### src/rtl/spi_defines_pkg.sv
// rtl/spi_defines_pkg.sv - shared SPI widths, timeout default and receive FSM states
package spi_defines_pkg;
  localparam int DATA_WIDTH     = 8;
  localparam int TIMEOUT_CYCLES = 64;

  typedef enum logic [1:0] {
    IDLE,
    RECV,
    PUSH
  } rx_state_e;
endpackage

### src/rtl/sync_2ff.sv
// rtl/sync_2ff.sv - parameterizable-width two-flop synchronizer with synchronous clear
module sync_2ff #(
  parameter int WIDTH = 1
) (
  input  logic             clk,
  input  logic             rst,
  input  logic [WIDTH-1:0] d,
  output logic [WIDTH-1:0] q
);

  logic [WIDTH-1:0] meta;

  always_ff @(posedge clk) begin
    if (rst) begin
      meta <= '0;
      q    <= '0;
    end else begin
      meta <= d;
      q    <= meta;
    end
  end

endmodule

### src/rtl/spi_deserializer.sv
// rtl/spi_deserializer.sv - SPI receive side: sync sclk/mosi, assemble MSB-first words, push to FIFO
module spi_deserializer #(
  parameter int DATAWIDTH       = spi_defines_pkg::DATA_WIDTH,
  parameter int BITCOUNTERWIDTH = $clog2(DATAWIDTH) + 1,
  parameter int TIMEOUT_CYCLES  = spi_defines_pkg::TIMEOUT_CYCLES
) (
  input  logic                 clk,
  input  logic                 rst,
  input  logic                 sclk,
  input  logic                 mosi,
  input  logic                 fifo_full,
  output logic                 write_en,
  output logic [DATAWIDTH-1:0] write_data,
  output logic                 busy,
  output logic                 overflow,
  output logic                 frame_err
);

  import spi_defines_pkg::*;

  localparam int IDLE_W = $clog2(TIMEOUT_CYCLES + 1);

  rx_state_e                state;
  logic [BITCOUNTERWIDTH-1:0] bit_cnt;
  logic [IDLE_W-1:0]        idle_cnt;
  logic [DATAWIDTH-1:0]     shift_reg;
  logic [DATAWIDTH-1:0]     data_r;
  logic [1:0]               sync_q;
  logic                     sclk_s;
  logic                     mosi_s;
  logic                     sclk_d;
  logic                     rise;

  sync_2ff #(.WIDTH(2)) u_sync (
    .clk (clk),
    .rst (rst),
    .d   ({sclk, mosi}),
    .q   (sync_q)
  );

  assign sclk_s = sync_q[1];
  assign mosi_s = sync_q[0];
  assign rise   = sclk_s & ~sclk_d;

  // The strobe is decoded from the PUSH state so the word lands one cycle after its last edge.
  assign write_en   = (state == PUSH) && !fifo_full;
  assign write_data = write_en ? shift_reg : data_r;
  assign busy       = (state == RECV);

  always_ff @(posedge clk) begin
    if (rst) begin
      state     <= IDLE;
      bit_cnt   <= '0;
      idle_cnt  <= '0;
      shift_reg <= '0;
      data_r    <= '0;
      sclk_d    <= 1'b0;
      overflow  <= 1'b0;
      frame_err <= 1'b0;
    end else begin
      sclk_d    <= sclk_s;
      frame_err <= 1'b0;
      if (rise) begin
        shift_reg <= {shift_reg[DATAWIDTH-2:0], mosi_s};
      end
      case (state)
        IDLE: begin
          idle_cnt <= '0;
          if (rise) begin
            bit_cnt <= BITCOUNTERWIDTH'(1);
            state   <= RECV;
          end
        end
        RECV: begin
          if (rise) begin
            idle_cnt <= '0;
            bit_cnt  <= bit_cnt + 1'b1;
            if (bit_cnt == BITCOUNTERWIDTH'(DATAWIDTH - 1)) begin
              state <= PUSH;
            end
          end else if (idle_cnt == IDLE_W'(TIMEOUT_CYCLES - 1)) begin
            // Upstream stalled mid-word: drop the fragment and flag it.
            state     <= IDLE;
            bit_cnt   <= '0;
            idle_cnt  <= '0;
            frame_err <= 1'b1;
          end else begin
            idle_cnt <= idle_cnt + 1'b1;
          end
        end
        PUSH: begin
          idle_cnt <= '0;
          if (!fifo_full) begin
            data_r <= shift_reg;
          end else begin
            overflow <= 1'b1;
          end
          if (rise) begin
            bit_cnt <= BITCOUNTERWIDTH'(1);
            state   <= RECV;
          end else begin
            bit_cnt <= '0;
            state   <= IDLE;
          end
        end
        default: begin
          state   <= IDLE;
          bit_cnt <= '0;
        end
      endcase
    end
  end

endmodule

### config.mk
export PLATFORM = asap7
export DESIGN_NAME = spi_deserializer
export DESIGN_NICKNAME = d
export VERILOG_FILES = /design/src/rtl/spi_defines_pkg.sv /design/src/rtl/sync_2ff.sv /design/src/rtl/spi_deserializer.sv
export SDC_FILE = /design/constraint.sdc
export NUM_CORES = 1
export LEC_CHECK = 0
export ABC_CLOCK_PERIOD_IN_PS = 180
export BUFFER_PORTS_ARGS = -buffer_cell BUFx3_ASAP7_75t_R
export CAP_MARGIN = 20
export CORE_ASPECT_RATIO = 1.1
export CORE_UTILIZATION = 40
export CORNER = BC
export CTS_BUF_LIST = BUFx2_ASAP7_75t_R BUFx4_ASAP7_75t_R BUFx8_ASAP7_75t_R
export CTS_CLUSTER_DIAMETER = 8
export DETAILED_ROUTE_END_ITERATION = 8
export PLACE_DENSITY = 0.69
export SETUP_SLACK_MARGIN = 30.0
export SLEW_MARGIN = 20
export SYNTH_ARGS = -nofsm -noshare
export SYNTH_HDL_FRONTEND = slang
export SYNTH_SLANG_ARGS = --single-unit
### constraint.sdc
# times in ps, capacitances in fF
create_clock -name clk -period 180 [get_ports clk]
set_input_delay 36 -clock clk [delete_from_list [all_inputs] [get_ports clk]]
set_output_delay 36 -clock clk [all_outputs]
set_load 1 [all_outputs]
### Word level (Yosys, flattened, before mapping)

Index checks and enable logic that the tools add are counted.

| storage, ports and cells | value |
|---|---|
| flip-flop bits (word level) | 36 |
| input port bits | 5 |
| latch bits | 0 |
| bits in read-only memories | 0 |
| memories kept | 0 |
| memory bits (writable) | 0 |
| logic and storage cells | 49 |

| operators by class | value |
|---|---|
| bitwise operators | 4 |
| reductions and logical operators | 10 |
| add/sub/neg operators | 2 |
| div/mod/pow operators | 0 |
| eq/ne operators | 7 |
| $mul | 0 |
| $lt $le $gt $ge | 0 |
| shifts and indexed selects | 0 |
| multiplexer cells | 16 |

Operators by type and width:

| cell | number |
|---|---|
| $mux 7 | 2 |
| $pmux 7 s2 | 1 |
| $mux 4 | 3 |
| $pmux 4 s3 | 1 |
| $mux 2 | 4 |
| $mux 8 | 1 |
| $add 7x1->7 const B | 1 |
| $eq 7x6->1 const B | 1 |
| $pmux 2 s3 | 1 |
| $reduce_and 2->1 | 3 |
| $add 4x1->4 const B | 1 |
| $eq 4x3->1 const B | 1 |
| $mux 1 | 3 |
| $ne 3x1->1 const B | 1 |
| $ne 3x2->1 const B | 1 |
| $not 1->1 | 3 |
| $reduce_and 3->1 | 1 |
| $reduce_or 3->1 | 1 |
| $eq 2x1->1 const B | 1 |
| $eq 2x2->1 const B | 1 |
| $logic_not 2->1 | 1 |
| $ne 2x2->1 const B | 1 |
| $reduce_bool 2->1 | 1 |
| $reduce_or 2->1 | 1 |
| 3 further kinds | 3 |

### Depth between registers and ports, before layout

Gate-level depths: netlist (run 1).

| logic depth | value |
|---|---|
| word-level depth | 4 |
| gate-level depth with buffers | 7 |
| depth with buffers taken out | 5 |

### Modules after synthesis

A second synthesis (run 1) with hierarchy kept.

| second synthesis, totals | value |
|---|---|
| cell total of the unflattened synthesis | 174 |
| area total of the unflattened synthesis | 23.795 um^2 |

By module, submodules not included:

| module | area an instance (um^2) | times used | sequential area each (um^2) | cells each |
|---|---|---|---|---|
| spi_deserializer | 22.016 | 1 | 9.331 | 163 |
| sync_2ff | 1.779 | 1 | 1.166 | 11 |

### Least setup slack after synthesis (run 1)

Ideal clock, no wire load.

| path | value |
|---|---|
| kind | reg-to-output |
| from | register state[0] |
| to | output write_data[1] |
| path buffers | 2 |
| data arrival time | 132.2 ps |
| setup slack | 11.8 ps |
| cell stages (with the launch flop) | 8 |
| cells stage by stage | DFFHQNx1 > BUFx6f > INVx2 > OR3x1 > BUFx6f > INVx4 > AND2x4 > AOI21x1 |

| on the way | value |
|---|---|
| cells in the longest elaborated chain, start to end | 3 |

RTL lines:

| element | line | RTL |
|---|---|---|
| from (decl) | spi_deserializer.sv:23 | `rx_state_e state;` |
| from (signal assigned) | spi_deserializer.sv:52 | `state <= IDLE;` |
| from (signal assigned) | spi_deserializer.sv:71 | `state <= RECV;` |
| from (signal assigned) | spi_deserializer.sv:79 | `state <= PUSH;` |
| $eq 2x2->1 | spi_deserializer.sv:46 | `assign write_en = (state == PUSH) && !fifo_full;` |
| $logic_and 1x1->1 | spi_deserializer.sv:46 |  |
| net write_en | spi_deserializer.sv:12 | `output logic write_en,` |
| $mux 8 | spi_deserializer.sv:47 | `assign write_data = write_en ? shift_reg : data_r;` |
| to (decl) | spi_deserializer.sv:13 | `output logic [DATAWIDTH-1:0] write_data,` |

The timed path passes the listed nets, and every way through them passes these cells.

### Worst setup path in the final report (run 1)

| path | value |
|---|---|
| from | register state[0] |
| to | output write_data[6] |

| on the way | value |
|---|---|
| cells in the longest elaborated chain, start to end | 3 |

RTL lines:

| element | line |
|---|---|
| $eq 2x2->1 | spi_deserializer.sv:46 |
| $logic_and 1x1->1 | spi_deserializer.sv:46 |
| $mux 8 | spi_deserializer.sv:47 |

Every way passes these cells.

==> impl_metrics.py, run 1 <==
metrics = {
    "worst_setup_path": {
        "cp_max_fo": 9,
        "reg2regPathDepth": 8,
        "crit_cells": 6,
        "r2r-start": "state[1]",
        "startpoint": "state[0]",
        "worstPathArrival_ps": 175,
        "required_ps": 144,
        "cp_slowest_cell": "DFFHQNx1",
        "worstSetupEndpointType": "primary output",
        "slowest_delay_ps": 47,
        "critical_path.endpoint": "write_data[6]",
        "worst-path-buf-inv": 3,
        "path_class": "flip-flop to primary output",
        "timing.critical_path.max_delay_family": "simple AND/OR/NAND/NOR gates",
        "crit_chain": "INVx3 > OR3x2 > INVx6 > AND2x4 > AOI21x1 > BUFx3",
        "r2r_slack_ps": -0.5,
        "start_kind": "flip-flop",
        "worstReg2RegEnd": "idle_cnt[5]",
    },
    "routing": {
        "routed_wl_um": 384,
        "dr.pass1.iters": 2,
        "drtIter0Drc": 21,
        "wl_per_cell_um": 1.44,
        "avgViaCountPerCell": 5.87,
        "num_vias": 1566,
        "wl_m4_um": 25,
        "wl_m2_um": 156,
        "drtAntennaViolNets": 0,
        "drc": 0,
        "wl_m3_um": 192,
    },
    "cts": {
        "postCtsHoldBufs": 0,
        "ctsLongestPathBuffers": 2,
        "cts_tree": "built",
        "htreeDepth": 2,
        "cts_buffers": 5,
        "path_clk_slew_ps": 24,
        "clock-root-buffer": "BUFx2",
        "clk_latency_ps": 38,
        "clock-sinks": 36,
    },
    "sta": {
        "fmax_mhz": 4730,
        "finalMaxSlewViolations": 0,
        "fin_setup_tns_ps": -260,
        "fin_crit_sh_pct": 117,
        "rsz0062_at_grt": "true",
        "slew_headroom_pct": 85.8,
        "skew_ps": 3.48,
        "timing.hold.ws_ps": 6.44,
        "fin_ws_ps": -31.3,
        "hold_viol": 0,
        "worst_pin_slew_ps": 45.6,
        "fin_crit_ps": 211,
        "setup_viol": 12,
    },
    "floorplan": {
        "die_width_um": 9.44,
        "die_area_um2": 96.1,
        "num_io_pins": 17,
        "coreArea_um2": 59.9,
        "initial_core_util_pct": 40.6,
        "rows": 30,
        "die_h_um": 10.2,
    },
    "synthesis": {
        "synth_fp_nets": 175,
        "syn_area_per_cell_um2": 0.143,
        "yosysUniqueCellTypes": 31,
        "synth_area_um2": 24.3,
        "ys_seq_area_share_pct": 43.1,
        "synthCells": 170,
        "yosys.area.top_type": "DFFHQNx1",
        "synth-seq-cells": 36,
        "yosysWarnings": 1,
        "synth_top_area_share_pct": 43.1,
        "post_synth_main_area_contributors": "DFFHQNx1 43%, AOI211x1 6.5%, AND2x4 5.4%, AOI21x1 4.3%, OA211x2 4.3%",
    },
    "grt": {
        "grt_start_max_net_pins": 17,
        "use_m4_pct": 2.20,
        "grt_pass1_vias": 1541,
        "grt_use_m2_pct": 11.4,
        "grt-ovfl-total": 0,
        "m3_usage_pct": 10.8,
        "grt-busiest-layer": "M2",
        "grt_use_total_pct": 5.41,
        "grt_pass1_wl_um": 660,
    },
    "layout": {
        "final_cells": 267,
        "syn_to_final_growth_pct": 23.0,
        "seqCellArea_um2": 10.5,
        "multi_input_area_um2": 12.2,
        "fillers": 315,
        "diodes": 0,
        "nets": 212,
        "layout-drive-gt1-share_pct": 46.9,
    },
    "worst_hold_path": {
        "hold_path.class": "input port to flip-flop",
    },
    "place": {
        "hpwl_um": 272,
        "dp_slack_ps": 8.48,
        "io_buffers": 16,
        "place.gp.congestion": 0.499,
        "dpl.cell_count": 246,
    },
    "outcome": {
        "status": "complete, but fails checks",
        "violations": "negative setup slack",
    },
    "pwr": {
        "p_leak_nw": 21.8,
        "peakVddDrop_v": 0.00342,
        "p_per_area_mw_per_mm2": 16500,
    },
    "job": {
        "maxCapViolCount": 0,
    },
}
## worst reg2reg max path, stage delays in order, from the launching register on
cell	delay [ps]
DFFHQNx1	43
BUFx3	15
BUFx6f	12
BUFx12f	13
BUFx6f	13
NOR2x2	8
OR5x1	31
XOR2x2	27
AND2x4	13
## cell usage in the layout (no fill, tap or decap), types with 2 or more instances in the layout
cell       n
DFFHQNx1  36
BUFx3     30
INVx1     11
NAND2x1   11
AND2x4    10
AOI21x1    9
OA211x2    9
AOI211x1   9
OA21x2     8
BUFx6f     8
OR3x1      7
NOR2x1     6
BUFx2      6
AND2x2     5
OR4x1      4
OR2x2      4
INVx2      4
OAI21x1    4
AND3x1     4
AO21x1     3
AND3x2     3
OR3x2      2
OR5x1      2
AND4x1     2
NOR2x2     2
## layer usage
| layer | part of all wire, % | vias up |
|---|---|---|
| M4 | 6.5 | 13 |
| M6 | 0 | 0 |
| M5 | 2.6 | 0 |
| M2 | 41 | 844 |
| M7 | 0 | - |
| M1 | - | 658 |
| M3 | 50 | 51 |
## repair_timing
action / CTS / global route
cloned: 0 / 0
pin swaps: 10 / 10
endpoints found under the hold margin: 0 / 0
endpoints found under the setup margin: 18 / 20
gates resized for setup: 7 / 10
setup buffers: 7 / 7
## how the worst min path moves through the flow
stage,start,cells after the start,slack [ps],to
floorplan,u_sync.meta[0],1,33,u_sync.q[0]
global placement,u_sync.meta[1],1,33,u_sync.q[1]
global route,sclk,2,4,u_sync.meta[1]
detailed placement,u_sync.meta[1],1,33,u_sync.q[1]
finish,sclk,2,6,u_sync.meta[1]
CTS,sclk,2,5,u_sync.meta[1]
## cells in the mapped netlist
| master | n |
|---|---|
| OR3x2 | 1 |
| AND2x4 | 9 |
| OA21x2 | 8 |
| OR5x1 | 2 |
| OAI22x1 | 1 |
| BUFx2 | 2 |
| INVx3 | 1 |
| OR4x1 | 4 |
| AND3x2 | 3 |
| NAND2x1 | 11 |
| AOI211x1 | 9 |
| AND3x1 | 4 |
| XOR2x2 | 1 |
| DFFHQNx1 | 36 |
| AOI21x1 | 9 |
| INVx2 | 3 |
| AND4x1 | 2 |
| AOI221x1 | 1 |
| AND2x2 | 6 |
| OAI21x1 | 4 |
| INVx1 | 12 |
| INVx4 | 1 |
| BUFx6f | 3 |
| OR2x2 | 4 |
| BUFx4f | 1 |
| BUFx3 | 3 |
| OA211x2 | 9 |
| AO21x1 | 3 |
| AO32x2 | 1 |
| NOR2x1 | 8 |
| OR3x1 | 8 |
## cell families (layout without fill, tap and decap cells)
kind of cell	count (synthesis)	after routing	synth area share, %
buf+inv	26	63	7.49
simple gates	62	62	25.3
flops	36	36	43.1
compound gates	45	45	23.4
xor+xnor	1	1	0.659
## where the power goes
group | internal, W | total (W) | switching [W]
combinational | 0.0000193 | 0.0000388 | 0.0000195
sequential | 0.000307 | 0.000313 | 0.00000606
clock | 0.0000465 | 0.000143 | 0.0000967
total | 0.000372 | 0.000495 | 0.000122
## layout make-up
| type | instances | area share, % |
|---|---|---|
| Multi-Input combinational cell | 108 | 40.8 |
| Clock buffer | 6 | 1.46 |
| Sequential cell | 36 | 35.1 |
| Inverter | 17 | 3.12 |
| Timing Repair Buffer | 39 | 13.5 |
| Clock inverter | 1 | 0.195 |
| Tap cell | 60 | 5.85 |
## metrics by stage
step                      power [W]  utilization (%)  cell area [um2]
after floorplan            0.000355                -             24.4
after global placement     0.000361             45.9             27.5
after detailed placement   0.000361             45.9             27.5
after CTS                  0.000497             48.2             28.9
after global routing       0.000508             50.0             29.9
final                      0.000495             50.0             29.9
Note: power is estimated with default switching activity, not from simulation.
==> run 2: changes to the inputs <==
--- a/config.mk
+++ b/config.mk
@@ -8,7 +8,6 @@
 export ABC_CLOCK_PERIOD_IN_PS = 180
 export BUFFER_PORTS_ARGS = -buffer_cell BUFx3_ASAP7_75t_R
 export CAP_MARGIN = 20
-export CORE_ASPECT_RATIO = 1.1
 export CORE_UTILIZATION = 40
 export CORNER = BC
 export CTS_BUF_LIST = BUFx2_ASAP7_75t_R BUFx4_ASAP7_75t_R BUFx8_ASAP7_75t_R
==> run 2 against run 1 <==
Sequential share of layout area increased by 0.39 points. Clock skew decreased by 0.66 ps. The run still ends with negative setup slack unresolved. Largest cell class unchanged. Fmax increased by 0.33%. Total power increased by 5.7%. Critical endpoint unchanged. Largest power group unchanged. Core utilization increased by 0.82 points.
==> impl_metrics.py, run 2 (synthesized netlist as in run 1, its figures left out) <==
metrics = {
    "sta": {
        "hold_viol": 0,
        "slew_headroom_pct": 85.4,
        "rsz0062_at_grt": "true",
        "setup_viol": 9,
        "fmax_mhz": 4750,
        "fin_crit_ps": 211,
        "finalMaxSlewViolations": 0,
        "worst_pin_slew_ps": 46.8,
        "fin_ws_ps": -30.6,
        "skew_ps": 2.81,
        "fin_crit_sh_pct": 117,
        "timing.hold.ws_ps": 6.92,
    },
    "grt": {
        "grt-ovfl-total": 0,
        "grt_use_total_pct": 5.08,
        "grt_pass1_vias": 1508,
        "grt_pass1_wl_um": 644,
        "grt_start_max_net_pins": 17,
    },
    "routing": {
        "num_vias": 1547,
        "routed_wl_um": 370,
        "drtAntennaViolNets": 0,
        "wl_per_cell_um": 1.41,
        "drtIter0Drc": 44,
        "dr.pass1.iters": 3,
        "avgViaCountPerCell": 5.88,
        "drc": 0,
    },
    "layout": {
        "nets": 211,
        "fillers": 322,
        "diodes": 0,
        "layout_commonest_cell": "DFFHQNx1",
        "syn_to_final_growth_pct": 21.8,
        "final_cells": 263,
        "layout_common_cells": "35 x DFFHQNx1, 33 x BUFx3, 11 x INVx1, 11 x NAND2x1, 10 x AND2x4",
        "layout-drive-gt1-share_pct": 46.9,
    },
    "cts": {
        "ctsLongestPathBuffers": 2,
        "postCtsHoldBufs": 0,
        "htreeDepth": 2,
        "clock-root-buffer": "BUFx2",
        "cts_buffers": 5,
        "clk_latency_ps": 38,
        "cts_tree": "built",
        "clock-sinks": 36,
        "path_clk_slew_ps": 23,
    },
    "worst_setup_path": {
        "worstPathArrival_ps": 175,
        "cp_max_fo": 9,
        "worstSetupEndpointType": "primary output",
        "path_class": "flip-flop to primary output",
        "required_ps": 144,
        "start_kind": "flip-flop",
    },
    "outcome": {
        "violations": "negative setup slack",
        "status": "complete, but fails checks",
    },
    "worst_hold_path": {
        "hold_path.class": "input port to flip-flop",
    },
    "job": {
        "maxCapViolCount": 0,
    },
    "floorplan": {
        "initial_core_util_pct": 41.7,
        "rows": 28,
        "die_width_um": 9.80,
        "coreArea_um2": 58.4,
        "die_h_um": 9.80,
        "die_area_um2": 96.0,
        "num_io_pins": 17,
    },
    "pwr": {
        "peakVddDrop_v": 0.00389,
        "p_leak_nw": 21.1,
        "p_per_area_mw_per_mm2": 17600,
    },
    "place": {
        "dp_slack_ps": 8.24,
        "io_buffers": 16,
        "hpwl_um": 261,
        "place.gp.congestion": 0.501,
        "dpl.cell_count": 241,
    },
}
[run 2: metal layers]
layer | global-route usage [%] | wire length (um)
M3 | 9.30 | 175
M2 | 11.7 | 164
M6 | 0 | 0
M7 | 0 | 0
M5 | 1.75 | 10
M4 | 2.14 | 20
[run 2: through the flow]
stage | power (W) | TNS [ps] | util [%] | cell area, um2
after floorplan | 0.000355 | 0 | - | 24.4
after global placement | 0.000360 | 0 | 46.7 | 27.3
after CTS | 0.000527 | -266 | 49.6 | 28.9
after global routing | 0.000539 | -320 | 50.8 | 29.6
final | 0.000523 | -259 | 50.8 | 29.6
after detailed placement | 0.000360 | 0 | 46.7 | 27.3
[run 2: path summary, 6_finish.rpt]
path / cells past startpoint / from / end / slack (ps)
min reg2reg: 1 / u_sync.meta[0] / u_sync.q[0] / 34
max: 6 / state[0] / write_data[6] / -31
max reg2reg: 7 / state[1] / idle_cnt[4] / 18
min: 2 / sclk / u_sync.meta[1] / 7
[run 2: worst max-delay path, stage by stage, from the launching register on]
cell and delay [ps]:
DFFHQNx1 47, INVx3 8, OR3x2 31, INVx6 12, AND2x4 17, AOI21x1 6
BUFx3 14
[run 2: area by class of cell]
| cell class | count | area [um2] | area share [%] |
|---|---|---|---|
| multi-input combinational | 108 | 12.1 | 41.0 |
| sequential | 36 | 10.5 | 35.5 |
| timing repair buffer | 38 | 3.73 | 12.6 |
| tap | 56 | 1.63 | 5.51 |
| inverter | 17 | 0.933 | 3.15 |
| clock buffer | 8 | 0.685 | 2.31 |
[run 2: what timing repair did]
action	CTS	global route
pin swaps	6	8
gates resized for setup	8	3
endpoints found under the setup margin	18	22
setup buffers	8	6
[run 2: where the power goes]
part / total (W) / internal [W] / switching, W
Combinational: 0.0000368 / 0.0000178 / 0.0000189
Sequential: 0.000312 / 0.000307 / 0.00000578
Clock: 0.000174 / 0.0000764 / 0.0000975
==> run 3: changes to the inputs <==
--- a/config.mk
+++ b/config.mk
@@ -18,4 +18,6 @@
 export SLEW_MARGIN = 20
 export SYNTH_ARGS = -nofsm -noshare
 export SYNTH_HDL_FRONTEND = slang
+export SYNTH_HIERARCHICAL = 1
+export SYNTH_MINIMUM_KEEP_SIZE = 0
 export SYNTH_SLANG_ARGS = --single-unit
==> run 3 against run 2 <==
The run still ends with negative setup slack unresolved. Count of clock-buffer cells in the layout down 1. Core utilization grew 3.2 points. Sequential power about the same. Worst setup slack lost 0.37 ps. Register-to-register slack got worse by 9 ps. Flip-flop and latch count did not move. Sequential share of layout area shrank 1.9 points. Total power grew 5.4%. Largest power group unchanged.
==> impl_metrics.py, run 3 <==
metrics = {
    "sta": {
        "setup_viol": 9,
        "rsz0062_at_grt": "true",
        "fin_crit_ps": 211,
        "fin_ws_ps": -31.0,
        "fin_crit_sh_pct": 117,
        "hold_viol": 0,
        "finalMaxSlewViolations": 0,
        "skew_ps": 3.47,
        "fmax_mhz": 4740,
        "slew_headroom_pct": 78.2,
        "worst_pin_slew_ps": 69.9,
    },
    "synthesis": {
        "ys_seq_area_share_pct": 44.1,
        "synth_ff_type": "DFFHQNx1",
        "synthCells": 174,
        "post_synth_main_area_contributors": "DFFHQNx1 44%, OA211x2 6.4%, AND2x2 6.3%, AOI211x1 5.9%, OA21x2 4.3%",
        "yosysUniqueCellTypes": 28,
        "synth_top_area_share_pct": 44.1,
        "ys_async_sr_fraction_pct": 0,
        "synthXorXnorAreaFrac_pct": 0.674,
        "synth.most_common_cell": "DFFHQNx1",
        "synth-simple-area-share_pct": 23.4,
        "yosysWarnings": 33,
        "synth_comb_area_leader": "compound AO/OA/AOI/OAI gates",
        "syn_area_per_cell_um2": 0.137,
        "yosys.area.top_type": "DFFHQNx1",
        "synth_fp_nets": 179,
        "synth_compound_area_share_pct": 23.7,
        "synth_area_um2": 23.8,
        "netlist_top_cells_count": "36 x DFFHQNx1, 19 x INVx1, 17 x AND2x2",
        "synthAdderAreaFrac_pct": 0,
        "synth-seq-cells": 36,
    },
    "grt": {
        "grt_pass1_wl_um": 637,
        "grt_use_total_pct": 5.12,
        "grt_start_max_net_pins": 17,
        "grt_pass1_vias": 1463,
        "grt-ovfl-total": 0,
    },
    "cts": {
        "htreeDepth": 2,
        "ctsLongestPathBuffers": 2,
        "cts_tree": "built",
        "cts_buffers": 5,
        "clk_latency_ps": 38,
        "clock-sinks": 36,
        "clock-root-buffer": "BUFx2",
        "path_clk_slew_ps": 23,
    },
    "worst_setup_path": {
        "path_class": "flip-flop to primary output",
        "worstPathArrival_ps": 175,
        "worstSetupEndpointType": "primary output",
        "cp_max_fo": 9,
        "start_kind": "flip-flop",
        "timing.critical_path.max_delay_family": "flip-flops",
        "worstReg2RegEnd": "idle_cnt[4]",
        "r2r-start": "state[0]",
        "crit_chain": "INVx3 > OR3x2 > BUFx6f > AOI21x1 > BUFx3",
        "r2r_slack_ps": 9,
        "worst-path-buf-inv": 3,
        "cp_slowest_cell": "DFFHQNx1",
        "crit_cells": 5,
        "reg2regPathDepth": 6,
        "critical_path.endpoint": "write_data[0]",
        "slowest_delay_ps": 47,
        "startpoint": "state[0]",
        "required_ps": 144,
    },
    "floorplan": {
        "die_h_um": 9.71,
        "initial_core_util_pct": 41.0,
        "coreArea_um2": 58.0,
        "die_area_um2": 94.3,
        "die_width_um": 9.71,
        "num_io_pins": 17,
        "rows": 28,
    },
    "routing": {
        "drtAntennaViolNets": 0,
        "avgViaCountPerCell": 5.68,
        "dr.pass1.iters": 3,
        "drc": 0,
        "drtIter0Drc": 47,
        "wl_per_cell_um": 1.38,
        "routed_wl_um": 386,
        "num_vias": 1591,
    },
    "outcome": {
        "status": "complete, but fails checks",
        "violations": "negative setup slack",
    },
    "layout": {
        "fillers": 285,
        "layout_commonest_cell": "BUFx3",
        "layout-drive-gt1-share_pct": 52.7,
        "layout_common_cells": "38 x BUFx3, 36 x DFFHQNx1, 18 x INVx1",
        "final_util_pct": 54.0,
        "diodes": 0,
        "syn_to_final_growth_pct": 31.6,
        "final_cells": 280,
        "nets": 229,
    },
    "place": {
        "place.gp.congestion": 0.505,
        "hpwl_um": 252,
        "dpl.cell_count": 247,
        "dp_slack_ps": 7.49,
        "io_buffers": 16,
    },
    "job": {
        "maxCapViolCount": 0,
    },
    "pwr": {
        "peakVddDrop_v": 0.00379,
        "p_per_area_mw_per_mm2": 17600,
        "design_power_total_w": 0.000551,
        "p_leak_nw": 24.2,
    },
    "worst_hold_path": {
        "hold_path.class": "input port to flip-flop",
    },
}
run 3: cell families (layout without fill, tap and decap cells):
kind of cell / count (synthesis) / after routing
AOI/OAI and AO/OA: 46 / 46
xor gates and xnor gates: 1 / 1
buffers and inverters: 31 / 81
DFF: 36 / 36
and+or+nand+nor: 60 / 60
run 3: metrics by stage:
stage / hold WS (ps) / setup TNS, ps / instance area, um2
5_1_grt: 2.99 / -324 / 31.3
6_report: 6.09 / -251 / 31.3
4_1_cts: 4.42 / -263 / 29.2
3_5_place_dp: 33.0 / 0 / 27.5
2_1_floorplan: 31.2 / 0 / 24.5
3_3_place_gp: 32.9 / 0 / 27.5
run 3: area by class of cell:
type / count / area [um2] / area share [%]
Sequential cell: 36 / 10.5 / 33.5
Multi-Input combinational cell: 107 / 12.0 / 38.5
Timing Repair inverter: 1 / 0.0875 / 0.279
Clock buffer: 7 / 0.714 / 2.28
Timing Repair Buffer: 50 / 5.19 / 16.6
Tap cell: 56 / 1.63 / 5.21
Inverter: 23 / 1.15 / 3.68
run 3: routing by layer:
metal  vias up  track usage (%)  wire [um]
M5           0             2.33         18
M3          50             9.90        186
M2         840             11.0        162
M7           -                0          0
M1         683                -          -
M4          18             1.81         18
M6           0                0          0
run 3: worst min-delay path by stage:
stage                   start        endpoint  slack (ps)  cells past startpoint
2_1_floorplan             rst     u_sync/q[0]          31                      1
5_1_grt                  mosi  u_sync/meta[0]           3                      2
3_3_place_gp   u_sync/meta[1]     u_sync/q[1]          33                      1
6_report                 mosi  u_sync/meta[0]           6                      2
4_1_cts                  mosi  u_sync/meta[0]           4                      2
3_5_place_dp   u_sync/meta[1]     u_sync/q[1]          33                      1
run 3: where the power goes:
group	internal, W	leakage (nW)	total, W	switching (W)
clock network	0.0000873	0.522	0.000183	0.0000961
registers	0.000308	5.90	0.000314	0.00000655
logic	0.0000302	17.8	0.0000536	0.0000233
total	0.000425	24.2	0.000551	0.000126
run 3: timing repair:
action,in CTS,in global routing
endpoints found under the setup margin,15,21
hold buffers,0,0
gates cloned,0,1
resized for setup,8,16
pin swaps,14,7
setup buffers,9,16
